Note: the PDK is modified. The flow below ran on IHP SG13G2 with a modified .lib file, in which the cells' delays, pin capacitances and power were randomly rescaled. The results are therefore not those of the original IHP SG13G2. The other PDK files (.lef, .gds, wire RC) are unchanged.

==> src/rtl/pool2x2_stream.sv <==
// Streaming 2x2 / stride-2 signed max-pool over a DIM x DIM raster-order map.
// Only a half-row line buffer of pairwise maxima is kept; full rows are never stored.
module pool2x2_stream #(
  parameter int DIM = 10,
  parameter int PP  = 8
) (
  input  logic               clk,
  input  logic               reset,
  input  logic               in_valid,
  input  logic signed [PP:0] pxl_in,
  output logic signed [PP:0] pool_out,
  output logic               valid,
  output logic               frame_last
);
  localparam int HW  = DIM / 2;
  localparam int CW  = (DIM > 1) ? $clog2(DIM) : 1;
  localparam int LBW = (HW > 1) ? $clog2(HW) : 1;

  logic [CW-1:0]      r_col, r_row;
  logic signed [PP:0] r_h;
  logic signed [PP:0] r_lb [HW];

  logic               w_col_last, w_row_last;
  logic [LBW-1:0]     w_idx;
  logic signed [PP:0] w_pair, w_win;

  function automatic logic signed [PP:0] smax(input logic signed [PP:0] a,
                                              input logic signed [PP:0] b);
    return (a > b) ? a : b;
  endfunction

  assign w_col_last = (r_col == CW'(DIM - 1));
  assign w_row_last = (r_row == CW'(DIM - 1));
  assign w_idx      = LBW'(r_col >> 1);
  assign w_pair     = smax(r_h, pxl_in);
  assign w_win      = smax(r_lb[w_idx], w_pair);

  // Counters, hold register and the registered output stage.
  always_ff @(posedge clk or posedge reset) begin
    if (reset) begin
      r_col      <= '0;
      r_row      <= '0;
      r_h        <= '0;
      pool_out   <= '0;
      valid      <= 1'b0;
      frame_last <= 1'b0;
    end else begin
      valid      <= 1'b0;
      frame_last <= 1'b0;
      if (in_valid) begin
        if (w_col_last) begin
          r_col <= '0;
          r_row <= w_row_last ? '0 : r_row + 1'b1;
        end else begin
          r_col <= r_col + 1'b1;
        end
        if (!r_col[0]) begin
          r_h <= pxl_in;
        end else if (r_row[0]) begin
          pool_out   <= w_win;
          valid      <= 1'b1;
          frame_last <= w_col_last && w_row_last;
        end
      end
    end
  end

  // Line buffer holds max of each horizontal pair from the even row; no reset needed.
  always_ff @(posedge clk) begin
    if (in_valid && r_col[0] && !r_row[0])
      r_lb[w_idx] <= w_pair;
  end
endmodule

==> config.mk <==
export PLATFORM = ihp-sg13g2
export DESIGN_NAME = pool2x2_stream
export DESIGN_NICKNAME = d
export VERILOG_FILES = /design/src/rtl/pool2x2_stream.sv
export SDC_FILE = /design/constraint.sdc
export NUM_CORES = 1
export LEC_CHECK = 0
export BUFFER_PORTS_ARGS = -buffer_cell sg13g2_buf_2
export CAP_MARGIN = 30
export CORE_MARGIN = 20
export CORE_UTILIZATION = 61
export CTS_BUF_LIST = sg13g2_buf_16
export CTS_CLUSTER_DIAMETER = 150
export DETAILED_ROUTE_END_ITERATION = 10
export GPL_TIMING_DRIVEN = 1
export HOLD_SLACK_MARGIN = 0.02
export LIB_FILES = /design/modified/sg13g2_stdcell_typ_1p20V_25C.lib
export MAX_ROUTING_LAYER = Metal4
export PLACE_DENSITY = 0.81
export SYNTH_ARGS = -nofsm -noshare
export SYNTH_HDL_FRONTEND = slang
export SYNTH_SLANG_ARGS = --single-unit
==> constraint.sdc <==
create_clock -name clk -period 1.86 [get_ports clk]
set_clock_uncertainty 0.05 [all_clocks]
set_input_delay 0.093 -clock clk [delete_from_list [all_inputs] [get_ports clk]]
set_output_delay 0.093 -clock clk [all_outputs]
set_load 0.02 [all_outputs]
==> ihp-sg13g2_excerpts/config.mk <==
# Excerpt of ihp-sg13g2/config.mk
# A value set with ?= is a default, which the design's own settings replace.
export DONT_USE_CELLS += \
sg13g2_lgcp_1 \
sg13g2_sighold \
sg13g2_slgcp_1 \
sg13g2_dfrbp_2
export IO_PLACER_V ?= Metal2
export IO_PLACER_H ?= Metal3
export MIN_ROUTING_LAYER    ?= Metal2
export MAX_ROUTING_LAYER    ?= Metal5
==> ihp-sg13g2_excerpts/tech.lef <==
# Excerpt of ihp-sg13g2/lef/sg13g2_tech.lef
LAYER Metal1
  TYPE ROUTING ;
  DIRECTION HORIZONTAL ;
  PITCH 0.42 ;
  WIDTH 0.16 ;
END Metal1
LAYER Metal2
  TYPE ROUTING ;
  DIRECTION VERTICAL ;
  PITCH 0.48 ;
  WIDTH 0.20 ;
END Metal2
LAYER Metal3
  TYPE ROUTING ;
  DIRECTION HORIZONTAL ;
  PITCH 0.42 ;
  WIDTH 0.20 ;
END Metal3
LAYER Metal4
  TYPE ROUTING ;
  DIRECTION VERTICAL ;
  PITCH 0.48 ;
  WIDTH 0.20 ;
END Metal4
LAYER Metal5
  TYPE ROUTING ;
  DIRECTION HORIZONTAL ;
  PITCH 0.42 ;
  WIDTH 0.20 ;
END Metal5
# Excerpt of ihp-sg13g2/lef/sg13g2_stdcell.lef
SITE CoreSite
  CLASS CORE ;
  SIZE 0.48 BY 3.78 ;
END CoreSite
==> ihp-sg13g2_excerpts/setRC.tcl <==
# Excerpt of ihp-sg13g2/setRC.tcl
# kohm/um and pF/um, for estimates until the routed wires are extracted.
set_layer_rc -layer Metal2 -resistance 2.53519E-03 -capacitance 1.69121E-04
set_layer_rc -layer Metal3 -resistance 1.54329E-03 -capacitance 1.82832E-04
set_layer_rc -layer Metal4 -resistance 6.31424E-04 -capacitance 1.66454E-04
set_layer_rc -layer Metal5 -resistance 6.84051E-04 -capacitance 8.57431E-05
set_wire_rc -signal -resistance 2.07259E-03 -capacitance 1.73072E-04
set_wire_rc -clock -resistance 2.48603E-03 -capacitance 1.44812E-04
==> ihp-sg13g2_excerpts/modified/cells.lib <==
/* Modified .lib (not the original IHP SG13G2 values) */
/* An excerpt, not the whole library; the values are the modified ones that the flow read. It holds,
   for a selection of cell families, the type with the most instances after synthesis of the first
   run. Some cells of the worst setup path after layout of the first run are included. Delay tables
   are given for some arcs of that path, cut to the rows and columns near its slews and loads. Where
   several tables fit an arc's edges, the slowest sets its delay; tables that set no delay on this
   path are left out. The other tables are samples, cut to their first index points. Other cells,
   attributes and tables are omitted. */
/* /design/modified/sg13g2_stdcell_typ_1p20V_25C.lib (modified) */
library (sg13g2_stdcell_typ_1p20V_25C) {
  delay_model : table_lookup;
  capacitive_load_unit (1,pf);
  leakage_power_unit : "1pW";
  time_unit : "1ns";
  voltage_unit : "1V";
  nom_voltage : 1.2;
  power_lut_template (POWER_7x7ds1) {
    variable_1 : input_transition_time;
    variable_2 : total_output_net_capacitance;
  }
  lu_table_template (TIMING_DELAY_7x7ds1) {
    variable_1 : input_net_transition;
    variable_2 : total_output_net_capacitance;
  }
  power_lut_template (passive_POWER_7x1ds1) {
    variable_1 : input_transition_time;
  }
  cell (sg13g2_a21o_2) {
    area : 14.5152;
    pin (X) {
      direction : "output";
      function : "((A1*A2)+B1)";
      max_capacitance : 0.6;
      timing () {
        related_pin : "A1";
        timing_sense : positive_unate;
        timing_type : combinational;
        when : "!B1";
        cell_fall (TIMING_DELAY_7x7ds1) {
          index_1 ("0.0186, 0.0966, 0.174");
          index_2 ("0.001, 0.0468");
          values ( \
            "0.0917727, 0.152002", \
            "0.116032, 0.176581", \
            "0.134072, 0.195807" \
          );
        }
      }
    }
    pin (A1) {
      direction : "input";
      capacitance : 0.00313063;
    }
    pin (A2) {
      direction : "input";
      capacitance : 0.00312377;
    }
    pin (B1) {
      direction : "input";
      capacitance : 0.00296841;
    }
  }
  cell (sg13g2_a21oi_1) {
    area : 9.072;
    cell_leakage_power : 145.386;
    pin (Y) {
      direction : "output";
      function : "!((A1*A2)+B1)";
      max_capacitance : 0.3;
    }
    pin (A1) {
      direction : "input";
      capacitance : 0.00325503;
    }
    pin (A2) {
      direction : "input";
      capacitance : 0.00329345;
    }
    pin (B1) {
      direction : "input";
      capacitance : 0.00310855;
    }
  }
  cell (sg13g2_and2_1) {
    area : 9.072;
    cell_leakage_power : 140.362;
    pin (X) {
      direction : "output";
      function : "(A*B)";
      max_capacitance : 0.3;
    }
    pin (A) {
      direction : "input";
      capacitance : 0.00203405;
    }
    pin (B) {
      direction : "input";
      capacitance : 0.0020289;
    }
  }
  cell (sg13g2_and4_1) {
    area : 14.5152;
    pin (X) {
      direction : "output";
      function : "(A*B*C*D)";
      max_capacitance : 0.3;
      timing () {
        related_pin : "D";
        timing_sense : positive_unate;
        timing_type : combinational;
        cell_rise (TIMING_DELAY_7x7ds1) {
          index_1 ("0.0186, 0.0966");
          index_2 ("0.001, 0.0234");
          values ( \
            "0.101958, 0.162436", \
            "0.122362, 0.183119" \
          );
        }
      }
    }
    pin (A) {
      direction : "input";
      capacitance : 0.00189582;
    }
    pin (B) {
      direction : "input";
      capacitance : 0.00199663;
    }
    pin (C) {
      direction : "input";
      capacitance : 0.00199295;
    }
    pin (D) {
      direction : "input";
      capacitance : 0.00199932;
    }
  }
  cell (sg13g2_buf_1) {
    area : 7.2576;
    cell_leakage_power : 127.968;
    pin (X) {
      direction : "output";
      function : "A";
      max_capacitance : 0.3;
    }
    pin (A) {
      direction : "input";
      capacitance : 0.00210495;
    }
  }
  cell (sg13g2_buf_2) {
    area : 9.072;
    pin (X) {
      direction : "output";
      function : "A";
      max_capacitance : 0.6;
      timing () {
        related_pin : "A";
        timing_sense : positive_unate;
        timing_type : combinational;
        cell_fall (TIMING_DELAY_7x7ds1) {
          index_1 ("0.0186, 0.0966, 0.174");
          index_2 ("0.001, 0.0468");
          values ( \
            "0.0494486, 0.0992801", \
            "0.0788362, 0.129721", \
            "0.0981574, 0.150585" \
          );
        }
      }
    }
    pin (A) {
      direction : "input";
      capacitance : 0.00243591;
    }
  }
  cell (sg13g2_dfrbpq_1) {
    area : 48.9888;
    cell_leakage_power : 638.145;
    pin (Q) {
      direction : "output";
      function : "IQ";
      max_capacitance : 0.3;
      timing () {
        related_pin : "CLK";
        timing_sense : non_unate;
        timing_type : rising_edge;
        cell_rise (TIMING_DELAY_7x7ds1) {
          index_1 ("0.0186, 0.0966");
          index_2 ("0.001, 0.0234");
          values ( \
            "0.107855, 0.152874", \
            "0.133779, 0.179194" \
          );
        }
      }
    }
    pin (CLK) {
      direction : "input";
      capacitance : 0.00268659;
      internal_power () {
        rise_power (passive_POWER_7x1ds1) {
          index_1 ("0.0186, 0.0966, 0.174");
          values ( \
            "0.0167911, 0.016204, 0.0162441" \
          );
        }
      }
    }
    pin (D) {
      direction : "input";
      capacitance : 0.00137703;
    }
    pin (RESET_B) {
      direction : "input";
      capacitance : 0.00493406;
    }
    ff (IQ,IQN) {
      clear : "RESET_B'";
      clocked_on : "CLK";
      next_state : "D";
    }
  }
  cell (sg13g2_inv_1) {
    area : 5.4432;
    cell_leakage_power : 61.7431;
    pin (Y) {
      direction : "output";
      function : "!(A)";
      max_capacitance : 0.3;
      timing () {
        related_pin : "A";
        timing_sense : negative_unate;
        timing_type : combinational;
        cell_rise (TIMING_DELAY_7x7ds1) {
          index_1 ("0.0186, 0.0966");
          index_2 ("0.001, 0.0234, 0.039");
          values ( \
            "0.0238551, 0.0984804, 0.148639", \
            "0.0462067, 0.14776, 0.199917" \
          );
        }
      }
    }
    pin (A) {
      direction : "input";
      capacitance : 0.00209324;
    }
  }
  cell (sg13g2_mux2_1) {
    area : 18.144;
    cell_leakage_power : 160.12;
    pin (X) {
      direction : "output";
      function : "(!S*A0)+(S*A1)";
      max_capacitance : 0.3;
      timing () {
        related_pin : "A0";
        timing_sense : positive_unate;
        timing_type : combinational;
        cell_rise (TIMING_DELAY_7x7ds1) {
          index_1 ("0.0186, 0.0966");
          index_2 ("0.001, 0.0234, 0.039");
          values ( \
            "0.0660981, 0.125182, 0.16232", \
            "0.0958103, 0.155173, 0.192392" \
          );
        }
      }
      internal_power () {
        related_pin : "S";
        rise_power (POWER_7x7ds1) {
          index_1 ("0.0186, 0.0966, 0.174");
          index_2 ("0.001, 0.0234");
          values ( \
            "0.0157936, 0.0164558", \
            "0.0156346, 0.0162633", \
            "0.0155804, 0.0160858" \
          );
        }
      }
    }
    pin (A0) {
      direction : "input";
      capacitance : 0.00225225;
    }
    pin (A1) {
      direction : "input";
      capacitance : 0.00233653;
    }
    pin (S) {
      direction : "input";
      capacitance : 0.00409075;
    }
  }
  cell (sg13g2_nand2_1) {
    area : 7.2576;
    cell_leakage_power : 109.682;
    pin (Y) {
      direction : "output";
      function : "!(A*B)";
      max_capacitance : 0.3;
      timing () {
        related_pin : "A";
        timing_sense : negative_unate;
        timing_type : combinational;
        cell_rise (TIMING_DELAY_7x7ds1) {
          index_1 ("0.0186, 0.0966, 0.174");
          index_2 ("0.001, 0.0234");
          values ( \
            "0.020219, 0.0773057", \
            "0.038898, 0.115267", \
            "0.0482196, 0.145344" \
          );
        }
      }
    }
    pin (A) {
      direction : "input";
      capacitance : 0.0031168;
    }
    pin (B) {
      direction : "input";
      capacitance : 0.00321637;
    }
  }
  cell (sg13g2_nor2_1) {
    area : 7.2576;
    cell_leakage_power : 91.2159;
    pin (Y) {
      direction : "output";
      function : "!(A+B)";
      max_capacitance : 0.3;
    }
    pin (A) {
      direction : "input";
      capacitance : 0.00297987;
    }
    pin (B) {
      direction : "input";
      capacitance : 0.00286068;
    }
  }
  cell (sg13g2_nor4_2) {
    area : 21.7728;
    pin (Y) {
      direction : "output";
      function : "!(A+B+C+D)";
      max_capacitance : 0.6;
      timing () {
        related_pin : "A";
        timing_sense : negative_unate;
        timing_type : combinational;
        cell_fall (TIMING_DELAY_7x7ds1) {
          index_1 ("0.0966, 0.174, 0.3294");
          index_2 ("0.001, 0.0468, 0.078");
          values ( \
            "0.0656867, 0.141214, 0.181323", \
            "0.0878185, 0.181639, 0.227331", \
            "0.118748, 0.243626, 0.300516" \
          );
        }
      }
    }
    pin (A) {
      direction : "input";
      capacitance : 0.0056437;
    }
    pin (B) {
      direction : "input";
      capacitance : 0.00560282;
    }
    pin (C) {
      direction : "input";
      capacitance : 0.00555862;
    }
    pin (D) {
      direction : "input";
      capacitance : 0.00542329;
    }
  }
  cell (sg13g2_o21ai_1) {
    area : 9.072;
    cell_leakage_power : 103.845;
    pin (Y) {
      direction : "output";
      function : "!((A1+A2)*B1)";
      max_capacitance : 0.3;
      timing () {
        related_pin : "A1";
        timing_sense : negative_unate;
        timing_type : combinational;
        cell_fall (TIMING_DELAY_7x7ds1) {
          index_1 ("0.0966, 0.174");
          index_2 ("0.001, 0.0234");
          values ( \
            "0.0571055, 0.137713", \
            "0.0701111, 0.160912" \
          );
        }
      }
      internal_power () {
        related_pin : "B1";
        rise_power (POWER_7x7ds1) {
          index_1 ("0.0186, 0.0966");
          index_2 ("0.001, 0.0234");
          values ( \
            "0.00208863, 0.002722", \
            "0.00189948, 0.00243091" \
          );
        }
      }
    }
    pin (A1) {
      direction : "input";
      capacitance : 0.00357384;
    }
    pin (A2) {
      direction : "input";
      capacitance : 0.00354104;
    }
    pin (B1) {
      direction : "input";
      capacitance : 0.00340221;
    }
  }
  cell (sg13g2_or4_1) {
    area : 14.5152;
    cell_leakage_power : 172.512;
    pin (X) {
      direction : "output";
      function : "(A+B+C+D)";
      max_capacitance : 0.3;
      timing () {
        related_pin : "C";
        timing_sense : positive_unate;
        timing_type : combinational;
        cell_fall (TIMING_DELAY_7x7ds1) {
          index_1 ("0.0966, 0.174, 0.3294");
          index_2 ("0.001, 0.0234, 0.039");
          values ( \
            "0.12855, 0.187026, 0.214915", \
            "0.142865, 0.201913, 0.229836", \
            "0.165643, 0.226688, 0.255058" \
          );
        }
      }
    }
    pin (A) {
      direction : "input";
      capacitance : 0.00230319;
    }
    pin (B) {
      direction : "input";
      capacitance : 0.00222246;
    }
    pin (C) {
      direction : "input";
      capacitance : 0.00219331;
    }
    pin (D) {
      direction : "input";
      capacitance : 0.00212024;
    }
  }
  cell (sg13g2_tiehi) {
    area : 7.2576;
    cell_leakage_power : 62.7114;
    pin (L_HI) {
      direction : "output";
      function : "1";
    }
  }
  cell (sg13g2_xor2_1) {
    area : 14.5152;
    cell_leakage_power : 155.246;
    pin (X) {
      direction : "output";
      function : "(A^B)";
      max_capacitance : 0.3;
      timing () {
        related_pin : "A";
        timing_sense : positive_unate;
        timing_type : combinational;
        when : "!B";
        cell_rise (TIMING_DELAY_7x7ds1) {
          index_1 ("0.0186, 0.0966");
          index_2 ("0.001, 0.0234");
          values ( \
            "0.0739905, 0.211809", \
            "0.111963, 0.249084" \
          );
        }
      }
    }
    pin (A) {
      direction : "input";
      capacitance : 0.00620489;
    }
    pin (B) {
      direction : "input";
      capacitance : 0.00554646;
    }
  }
}
The following results are with the modified .lib, not the original.
Word-level counts from Yosys, hierarchy flattened --
Memories as Yosys holds them, arrays and structs flattened. Cells that the tools add are included.
Storage, ports and cells: output and inout bits 11, latch bits 0, memories kept 1, bits in registers 28, ROM bits 0, logic and storage cells 33, RAM bits 45, bits of input ports 12
Cells by class: shift-type cells 0, divide/modulo/power cells 0, multiplexer cells 12, add/sub/neg operators 2, eq/ne operators 2, reduce and logical (&&, ||, !) cells 7, multiply operators 0, order comparisons 2, bitwise gates (word level) 1
Memory list:
- r_lb | depth 5, width 9, rd ports 1, clocked after Yosys merged registers in 0, write ports 1, RTL line 21 | logic signed [PP:0] r_lb [HW];
Operator list (count):
- $gt A9 B9 Y1 | 2
- $mux W9 | 2
- $add A4 B1 Y4 const B | 2
- $eq A4 B4 Y1 const B | 2
- $mux W1 | 8
- $mux W4 | 2
- $reduce_and A2 Y1 | 2
- $logic_and A1 B1 Y1 | 3
- $reduce_and A3 Y1 | 1
- $logic_not A1 Y1 | 1
- $not A1 Y1 | 1

Logic depth before layout (Yosys ltp) --
Gate-level depths: netlist of the first run.
word-level depth 5, gate-level depth with buffers 16, mapped depth without buffers 11

Least setup slack after synthesis of the first run --
OpenSTA, ideal clock, no wires.
path type register -> register, start point register r_h[1], end point register pool_out[0], required time 1.725 ns, cell stages (with the launch flop) 16, clock period less this slack 1.714 ns, slack 0.146 ns, setup time 0.085 ns, arrival 1.579 ns, buffers on the path 4, cell sequence dfrbpq_1 buf_2 nor2b_1 nor3_1 nor4_2 a221oi_1 buf_4 nand2b_2 buf_8 mux2_1 buf_4 a21o_1 a21o_1 nor4_2 o21ai_1 o21ai_1
Between the ends: word-level cells in the longest chain between the ends 4
Ends and longest elaborated chain:
- from (decl) | RTL line 20 | logic signed [PP:0] r_h;
- from (signal assigned) | RTL line 58 | r_h <= pxl_in;
- $gt A9 B9 Y1 | RTL line 29 | return (a > b) ? a : b;
- $mux W9 * | RTL line 29
- $gt A9 B9 Y1 | RTL line 29
- $mux W9 * | RTL line 29
- to (signal assigned) | RTL line 60 | pool_out <= w_win;
- to (decl) | RTL line 11 | output logic signed [PP:0] pool_out,
Mark *: on every way between the ends. The rest lies on a longest branch, timed or not. A chain may end at the register's enable or synchronous reset.

Worst setup path in the final report of the first run --
start point register r_h[4], end point register pool_out[4]
Same word-level chain as after synthesis.

Cells and area after synthesis of the first run, for the excerpt's cell types --
Cells by type:
- dfrbpq_1 | count 73, area 3576.2 um^2
- o21ai_1 | count 52, area 471.7 um^2
- nor2_1 | count 45, area 326.6 um^2
- a21oi_1 | count 43, area 390.1 um^2
- nand2_1 | count 38, area 275.8 um^2
- mux2_1 | count 32, area 580.6 um^2
- buf_1 | count 28, area 203.2 um^2
- and2_1 | count 15, area 136.1 um^2
- inv_1 | count 15, area 81.6 um^2
- xor2_1 | count 10, area 145.2 um^2
- or4_1 | count 6, area 87.1 um^2
- buf_2 | count 6, area 54.4 um^2
- nor4_2 | count 5, area 108.9 um^2
- and4_1 | count 3, area 43.5 um^2
- a21o_2 | count 2, area 29.0 um^2
- tiehi | count 1, area 7.3 um^2
- other types (21) | count 94, area 1242.6 um^2
- total | count 468, area 7759.9 um^2

Worst setup path after layout of the first run, arc by arc --
With extracted wires. A load is pins plus wire; the timer also models wire resistance, so a delay can differ from the table's value at that load.
Start of the path: path type register -> register, launch clock arrival 0.1606 ns
Arc by arc:
- dfrbpq_1 | arc CLK -> Q, edges rise -> rise, wire delay to the input 0.0000 ns, input slew 0.0192 ns, load 0.0231 pF, arc delay 0.1524 ns
- xor2_1 | arc A -> X, edges rise -> rise, wire delay to the input 0.0001 ns, input slew 0.0690 ns, load 0.0090 pF, arc delay 0.1473 ns
- nor4_2 | arc A -> Y, edges rise -> fall, wire delay to the input 0.0001 ns, input slew 0.1034 ns, load 0.0040 pF, arc delay 0.0728 ns
- buf_2 | arc A -> X, edges fall -> fall, wire delay to the input 0.0000 ns, input slew 0.0459 ns, load 0.0163 pF, arc delay 0.0764 ns
- a21o_2 | arc A1 -> X, edges fall -> fall, wire delay to the input 0.0002 ns, input slew 0.0303 ns, load 0.0124 pF, arc delay 0.1104 ns
- a21o_2 | arc A2 -> X, edges fall -> fall, wire delay to the input 0.0000 ns, input slew 0.0342 ns, load 0.0372 pF, arc delay 0.1525 ns
- buf_2 | arc A -> X, edges fall -> fall, wire delay to the input 0.0001 ns, input slew 0.0658 ns, load 0.0286 pF, arc delay 0.0974 ns
- o21ai_1 | arc A2 -> Y, edges fall -> rise, wire delay to the input 0.0005 ns, input slew 0.0458 ns, load 0.0082 pF, arc delay 0.0934 ns
- a21o_1 | arc A2 -> X, edges rise -> rise, wire delay to the input 0.0001 ns, input slew 0.0893 ns, load 0.0036 pF, arc delay 0.0972 ns
- and4_1 | arc D -> X, edges rise -> rise, wire delay to the input 0.0000 ns, input slew 0.0244 ns, load 0.0176 pF, arc delay 0.1484 ns
- a221oi_1 | arc A2 -> Y, edges rise -> fall, wire delay to the input 0.0001 ns, input slew 0.0689 ns, load 0.0142 pF, arc delay 0.1083 ns
- or4_1 | arc C -> X, edges fall -> fall, wire delay to the input 0.0002 ns, input slew 0.0983 ns, load 0.0321 pF, arc delay 0.2027 ns
- a221oi_1 | arc B1 -> Y, edges fall -> rise, wire delay to the input 0.0002 ns, input slew 0.0866 ns, load 0.0067 pF, arc delay 0.1346 ns
- o21ai_1 | arc A1 -> Y, edges rise -> fall, wire delay to the input 0.0001 ns, input slew 0.1221 ns, load 0.0021 pF, arc delay 0.0655 ns
At the end point: arrival 1.8218 ns, required time 1.8854 ns, slack 0.0636 ns

The following results are with the modified .lib, not the original.
==> impl_metrics.py, run 1 <==
metrics = {
    "place": {
        "io_buffers": 22,
        "dp_hpwl_um": 10200,
        "placedInstanceArea_sq_mm": 0.00812,
        "place.gp.congestion": 0.582,
    },
    "worst_setup_path": {
        "crit_path_start_kind": "register",
        "rr_startpoint": "r_h[4]$_DFFE_PP0P_",
        "cp_max_fo": 8,
        "critPathCaptureType": "register",
        "crit_type": "register to register",
        "required_ps": 1890,
        "critPathArrivalTime_ps": 1820,
        "worstSetupStartpoint": "r_h[4]$_DFFE_PP0P_",
    },
    "route": {
        "drt_iter0_drc": 268,
        "wl_per_cell_um": 24.2,
        "metal3_length_um": 5680,
        "wl_metal4_um": 784,
        "via_count": 3612,
        "wl_metal2_um": 7440,
        "drtPass1Iterations": 4,
        "drc_errors": 0,
        "wirelength_um": 13900,
        "antenna_left": 0,
        "via_per_inst": 6.29,
    },
    "cts": {
        "cts.clk_slew.worst_paths_ps": 20,
        "clk_latency_ps": 160,
        "cts_sinks": 73,
        "cts_buffer_depth": 2,
        "cts.htree.levels": 4,
        "cts_buffers": 17,
        "cts_tree": "built",
        "clockRootBuffer": "buf_16",
    },
    "power_and_ir_drop": {
        "ir_worst_vdd_v": 0.0110,
        "p_switching_mw": 2.58,
        "power_leakage_nw": 296,
        "p_clk_frac": 0.180,
        "power_density_mw_per_mm2": 1170,
        "seqPwrFrac": 0.481,
        "p_int_mw": 8.01,
        "p_sw_frac": 0.243,
        "combPwrFrac": 0.339,
    },
    "global_routing": {
        "metal4_usage": 0.00390,
        "gr-total-overflow": 0,
        "use_metal3": 0.118,
        "antenna_found_initial": 0,
        "metal2_usage": 0.222,
        "grt_max_degree": 17,
        "grt_pass1_wl_um": 22300,
        "grtUsageTotal": 0.115,
        "grt.busiest_layer": "Metal2",
        "grt_pass1_vias": 3524,
    },
    "timing": {
        "fmax_ghz": 0.557,
        "worstMarginPinSlew_ps": 496,
        "setup_violations": 0,
        "hold_viol": 0,
        "drv_fanout": 1,
        "period_minus_slack_ps": 1800,
        "fin_crit_sh": 0.966,
        "slew_viol_final": 0,
        "max-slew-margin-rel": 0.802,
    },
    "floorplan": {
        "initial_core_util": 0.630,
        "core_sq_mm": 0.0123,
        "io_pins": 23,
        "num_rows": 29,
        "tap_cells": 0,
        "dieArea_sq_mm": 0.0233,
        "die_h_um": 153,
        "die_w_um": 153,
    },
    "yosys": {
        "avgSynthCellArea_sq_um": 16.6,
        "synthFlopType": "dfrbpq_1",
        "synth.cell_area_sq_mm": 0.00776,
        "yosysUniqueCellTypes": 37,
        "synthMuxAreaShare": 0.0846,
        "ys_seq_elements": 73,
        "yosys.area.top_type": "dfrbpq_1",
        "yosysWarnings": 1,
        "synth_compound_area_frac": 0.159,
        "yosysMostFrequentCell": "dfrbpq_1",
        "synthTopCellsByCount": "dfrbpq_1 (73), o21ai_1 (52), nor2_1 (45), a21oi_1 (43), nand2_1 (38)",
        "synth_comb_area_leader": "simple AND/OR/NAND/NOR gates",
        "ys_top_cells_by_area": "dfrbpq_1 (46%), mux2_1 (7.5%), o21ai_1 (6.1%)",
        "synth_top_area_share": 0.461,
        "ys_seq_area_frac": 0.461,
        "yosys.area_share.simple": 0.191,
        "synthXorXnorAreaFrac": 0.0224,
        "netlist_instances": 468,
    },
    "final_layout": {
        "antenna_cells": 0,
        "fin_nets": 581,
        "fin_util": 0.738,
        "syn_to_final_growth_pct": 17.1,
        "design_area_sq_mm": 0.00909,
        "layout-drive-gt1-share": 0.124,
        "fillers": 528,
    },
    "outcome": {
        "violations": "max-fanout violations",
        "status": "complete, but fails checks",
    },
    "worst_hold_path": {
        "hp-class": "primary input to register",
        "hold_start": "pxl_in[4]",
    },
    "flow_run": {
        "maxCapViolations": 0,
    },
}
## critical path, cell delays in order, from the launching register on
cell	delay, ps
dfrbpq_1	150
xor2_1	150
nor4_2	70
buf_2	80
a21o_2	110
a21o_2	150
buf_2	100
o21ai_1	90
a21o_1	100
and4_1	150
a221oi_1	110
or4_1	200
a221oi_1	130
o21ai_1	70
## worst paths after layout
path / endpoint / slack, ps / depth (start not counted)
min reg2reg: pool_out[8]$_DFFE_PP0P_ / 150 / 2
min: r_h[4]$_DFFE_PP0P_ / 40 / 3
min in group asynchronous: valid$_DFF_PP0_ / 180 / 2
max in group asynchronous: r_h[5]$_DFFE_PP0P_ / 1160 / 4
max: pool_out[4]$_DFFE_PP0P_ / 60 / 13
max reg2reg: pool_out[4]$_DFFE_PP0P_ / 60 / 13
## routing by layer
metal | part of all wire | vias up
Metal3 | 0.41 | 144
Metal2 | 0.53 | 1628
Metal5 | 0 | -
Metal4 | 0.056 | 0
Metal1 | - | 1840
## final cells by class
type,count,area (sq um),area share
timing repair buffer,85,719,0.0790
multi-input combinational,331,3570,0.392
inverter,16,88.9,0.00978
sequential,73,3580,0.394
clock inverter,7,38.1,0.00419
tie,45,327,0.0359
clock buffer,17,771,0.0848
## kinds of logic (layout without fill, tap and decap cells)
logic type | Yosys count | count (layout)
simple gates | 162 | 162
buf+inv | 63 | 125
other cells | 1 | 45
flops | 73 | 73
compound gates | 123 | 123
xor+xnor | 12 | 12
mux | 34 | 34
## layout by cell type (no fill, tap or decap), drive strengths merged, types with 3 or more instances in the layout
master and count:
nor3 6, inv 23, a21o 7, o21ai 52, and4 3, buf 101, nand3b 7, nand2b 13
xor2 10, and2 15, a21oi 44, tiehi 45, nor2 46, a22oi 7, dfrbpq 73, a221oi 13
nand2 38, nor4 5, nor2b 11, mux2 32, nand3 5, or4 6
## registers in the layout, summed over array words and instances (netlist names)
register / cells
r_col: 4
pool_out: 9
r_h: 9
r_lb: 45
frame_last: 1
valid: 1
r_row: 4
## power groups by stage
stage | Sequential (mW) | Clock, mW | Combinational (mW)
6_report | 5.09 | 1.91 | 3.59
5_1_grt | 5.15 | 1.98 | 3.88
4_1_cts | 5.08 | 1.93 | 3.41
3_5_place_dp | 5.09 | 0 | 3.35
3_3_place_gp | 5.07 | 0 | 3.26
2_1_floorplan | 4.97 | 0 | 2.89
## repair_timing
| item | CTS | global route |
|---|---|---|
| hold endpoints to repair | 1 | 0 |
| gates resized for setup | 2 | 10 |
| pin swaps | 1 | 14 |
| setup endpoints to repair | 4 | 7 |
| setup buffers | 0 | 11 |
| hold buffers | 1 | 0 |
## metrics by stage
step / setup WS (ps) / setup TNS [ps] / total power, mW / hold slack [ps] / cells
3_3_place_gp: 33.7 / 0 / 8.32 / 143 / 538
3_5_place_dp: 12.0 / 0 / 8.44 / 147 / 538
6_report: 63.6 / 0 / 10.6 / 42.3 / 574
4_1_cts: 9.08 / 0 / 10.4 / 22.9 / 563
5_1_grt: -23.3 / -41.8 / 11.0 / 35.2 / 574
2_1_floorplan: 146 / 0 / 7.87 / 135 / 512
Power figures use the tool's default switching activity.
==> inputs of run 2 (changes only) <==
--- a/config.mk
+++ b/config.mk
@@ -5,6 +5,7 @@
 export SDC_FILE = /design/constraint.sdc
 export NUM_CORES = 1
 export LEC_CHECK = 0
+export ABC_CLOCK_PERIOD_IN_PS = 1860
 export BUFFER_PORTS_ARGS = -buffer_cell sg13g2_buf_2
 export CAP_MARGIN = 30
 export CORE_MARGIN = 20
@@ -16,7 +17,7 @@
 export HOLD_SLACK_MARGIN = 0.02
 export LIB_FILES = /design/modified/sg13g2_stdcell_typ_1p20V_25C.lib
 export MAX_ROUTING_LAYER = Metal4
-export PLACE_DENSITY = 0.81
+export PLACE_DENSITY = 0.82
 export SYNTH_ARGS = -nofsm -noshare
 export SYNTH_HDL_FRONTEND = slang
 export SYNTH_SLANG_ARGS = --single-unit
The following results are with the modified .lib, not the original.
==> impl_metrics.py, run 2 (same netlist as run 1, synthesis figures left out) <==
metrics = {
    "outcome": {
        "status": "complete, but fails checks",
        "violations": "max-fanout violations, negative setup slack",
    },
    "route": {
        "drc_errors": 0,
        "wl_per_cell_um": 25.3,
        "via_per_inst": 6.41,
        "wirelength_um": 14800,
        "drt_iter0_drc": 360,
        "via_count": 3748,
        "antenna_left": 0,
        "drtPass1Iterations": 4,
    },
    "cts": {
        "cts_buffer_depth": 2,
        "cts_sinks": 73,
        "cts_buffers": 17,
        "clockRootBuffer": "buf_16",
        "cts.clk_slew.worst_paths_ps": 20,
        "clk_latency_ps": 160,
        "cts.htree.levels": 4,
        "cts_tree": "built",
    },
    "floorplan": {
        "dieArea_sq_mm": 0.0233,
        "tap_cells": 0,
        "num_rows": 29,
        "initial_core_util": 0.630,
        "core_sq_mm": 0.0123,
        "io_pins": 23,
        "die_w_um": 153,
        "die_h_um": 153,
    },
    "final_layout": {
        "fillers": 509,
        "top_regs": "r_lb (45), pool_out (9), r_h (9)",
        "largest_reg_flops": 45,
        "design_area_sq_mm": 0.00917,
        "instances_no_fill": 585,
        "final_common_cell": "dfrbpq_1",
        "antenna_cells": 0,
        "multi_input_area_sq_mm": 0.00356,
        "layout-drive-gt1-share": 0.121,
        "regMostFlops": "r_lb",
        "final_cell_mix": "dfrbpq_1 (68), buf_1 (61), o21ai_1 (52), nor2_1 (45), tiehi (45)",
        "syn_to_final_growth_pct": 18.1,
        "regArea_sq_mm": 0.00359,
        "fin_nets": 592,
    },
    "place": {
        "dp_hpwl_um": 10600,
        "io_buffers": 22,
        "placedInstanceArea_sq_mm": 0.00818,
        "place_inst": 543,
        "place.gp.congestion": 0.580,
    },
    "timing": {
        "worstMarginPinSlew_ps": 469,
        "hold_viol": 0,
        "setup_slack_ps": -49.7,
        "slew_viol_final": 0,
        "setup_violations": 6,
        "max-slew-margin-rel": 0.813,
        "fmax_ghz": 0.524,
        "drv_fanout": 1,
        "fin_crit_sh": 1.03,
        "period_minus_slack_ps": 1910,
    },
    "worst_setup_path": {
        "max_stage_delay_ps": 170,
        "cp_max_fo": 6,
        "crit_top_cell": "buf_1",
        "required_ps": 1890,
        "critPathCaptureType": "register",
        "critPathArrivalTime_ps": 1940,
        "critPathSlowestCell": "a221oi_1",
        "crit_path_start_kind": "register",
        "crit_chain": "xor2_1, buf_1, nor4_2, a21o_2, a21o_2, buf_2, buf_1, o21ai_1, nand4_1, and4_2, a221oi_1, buf_1, or4_1, buf_1, a22oi_1, o21ai_1",
        "crit_type": "register to register",
    },
    "global_routing": {
        "grt_pass1_vias": 3663,
        "metal2_usage": 0.229,
        "grt_max_degree": 17,
        "grt.busiest_layer": "Metal2",
        "antenna_found_initial": 0,
        "metal4_usage": 0.00624,
        "use_metal3": 0.119,
        "grtUsageTotal": 0.118,
        "gr-total-overflow": 0,
        "grt_pass1_wl_um": 23100,
    },
    "power_and_ir_drop": {
        "power_leakage_nw": 295,
        "power_density_mw_per_mm2": 1170,
        "ir_worst_vdd_v": 0.0219,
    },
    "flow_run": {
        "maxCapViolations": 0,
    },
    "worst_hold_path": {
        "hp-class": "primary input to register",
    },
}
## run 2: cell count changes in the layout (fill, tap and decap cells not counted), sizes merged
cell  before  now
buf      101  112
## run 2: critical path: cells and delay by family, from the launching register on
family	cells	cell delay, ps
compound gates	6	680
xor+xnor	1	160
buf+inv	5	410
flops	1	150
simple gates	4	380
## run 2: repair_timing
action | in CTS | in global routing
pin swaps | 3 | 15
hold buffers | 0 | 1
hold endpoints to repair | 0 | 1
setup endpoints to repair | 7 | 7
resized for setup | 0 | 12
setup buffers | 2 | 15
## run 2: final timing paths
check,startpoint,to,slack [ps],cells after the start
worst min-delay path,pxl_in[4],r_h[4]$_DFFE_PP0P_,50,3
min in group asynchronous,reset,valid$_DFF_PP0_,170,2
worst max-delay path,r_h[7]$_DFFE_PP0P_,pool_out[2]$_DFFE_PP0P_,-50,16
worst min register to register,r_lb[4][3]$_DFFE_PP_,r_lb[4][3]$_DFFE_PP_,150,2
worst max register to register,r_h[7]$_DFFE_PP0P_,pool_out[2]$_DFFE_PP0P_,-50,16
max in group asynchronous,reset,r_h[2]$_DFFE_PP0P_,1190,4
## run 2: layer usage
| layer | up-vias | wire, um |
|---|---|---|
| Metal1 | 1867 | - |
| Metal2 | 1703 | 7840 |
| Metal3 | 178 | 5790 |
| Metal4 | 0 | 1160 |
| Metal5 | - | 0 |
## run 2: cell type report
type                       count  share of cell area
sequential                    73               0.391
multi-input combinational    331               0.389
timing repair buffer          96              0.0865
clock buffer                  17              0.0841
tie                           45              0.0356
inverter                      16             0.00970
clock inverter                 7             0.00416
## run 2: metrics by stage
| stage | setup TNS [ps] | hold slack (ps) | utilization | worst slack, ps | total power, mW |
|---|---|---|---|---|---|
| floorplan | 0 | 135 | - | 146 | 7.87 |
| global placement | 0 | 143 | 0.664 | 92.1 | 8.36 |
| detailed placement | -23.8 | 146 | 0.664 | -9.44 | 8.50 |
| CTS | 0 | 22.3 | 0.731 | 1.46 | 10.5 |
| global route | -474 | 56.0 | 0.744 | -87.4 | 11.1 |
| finish | -198 | 47.8 | 0.744 | -49.7 | 10.7 |
## run 2: report_power, final
part | internal, mW | switching, mW
logic | 1.87 | 1.83
clock network | 1.40 | 0.513
registers | 4.77 | 0.334
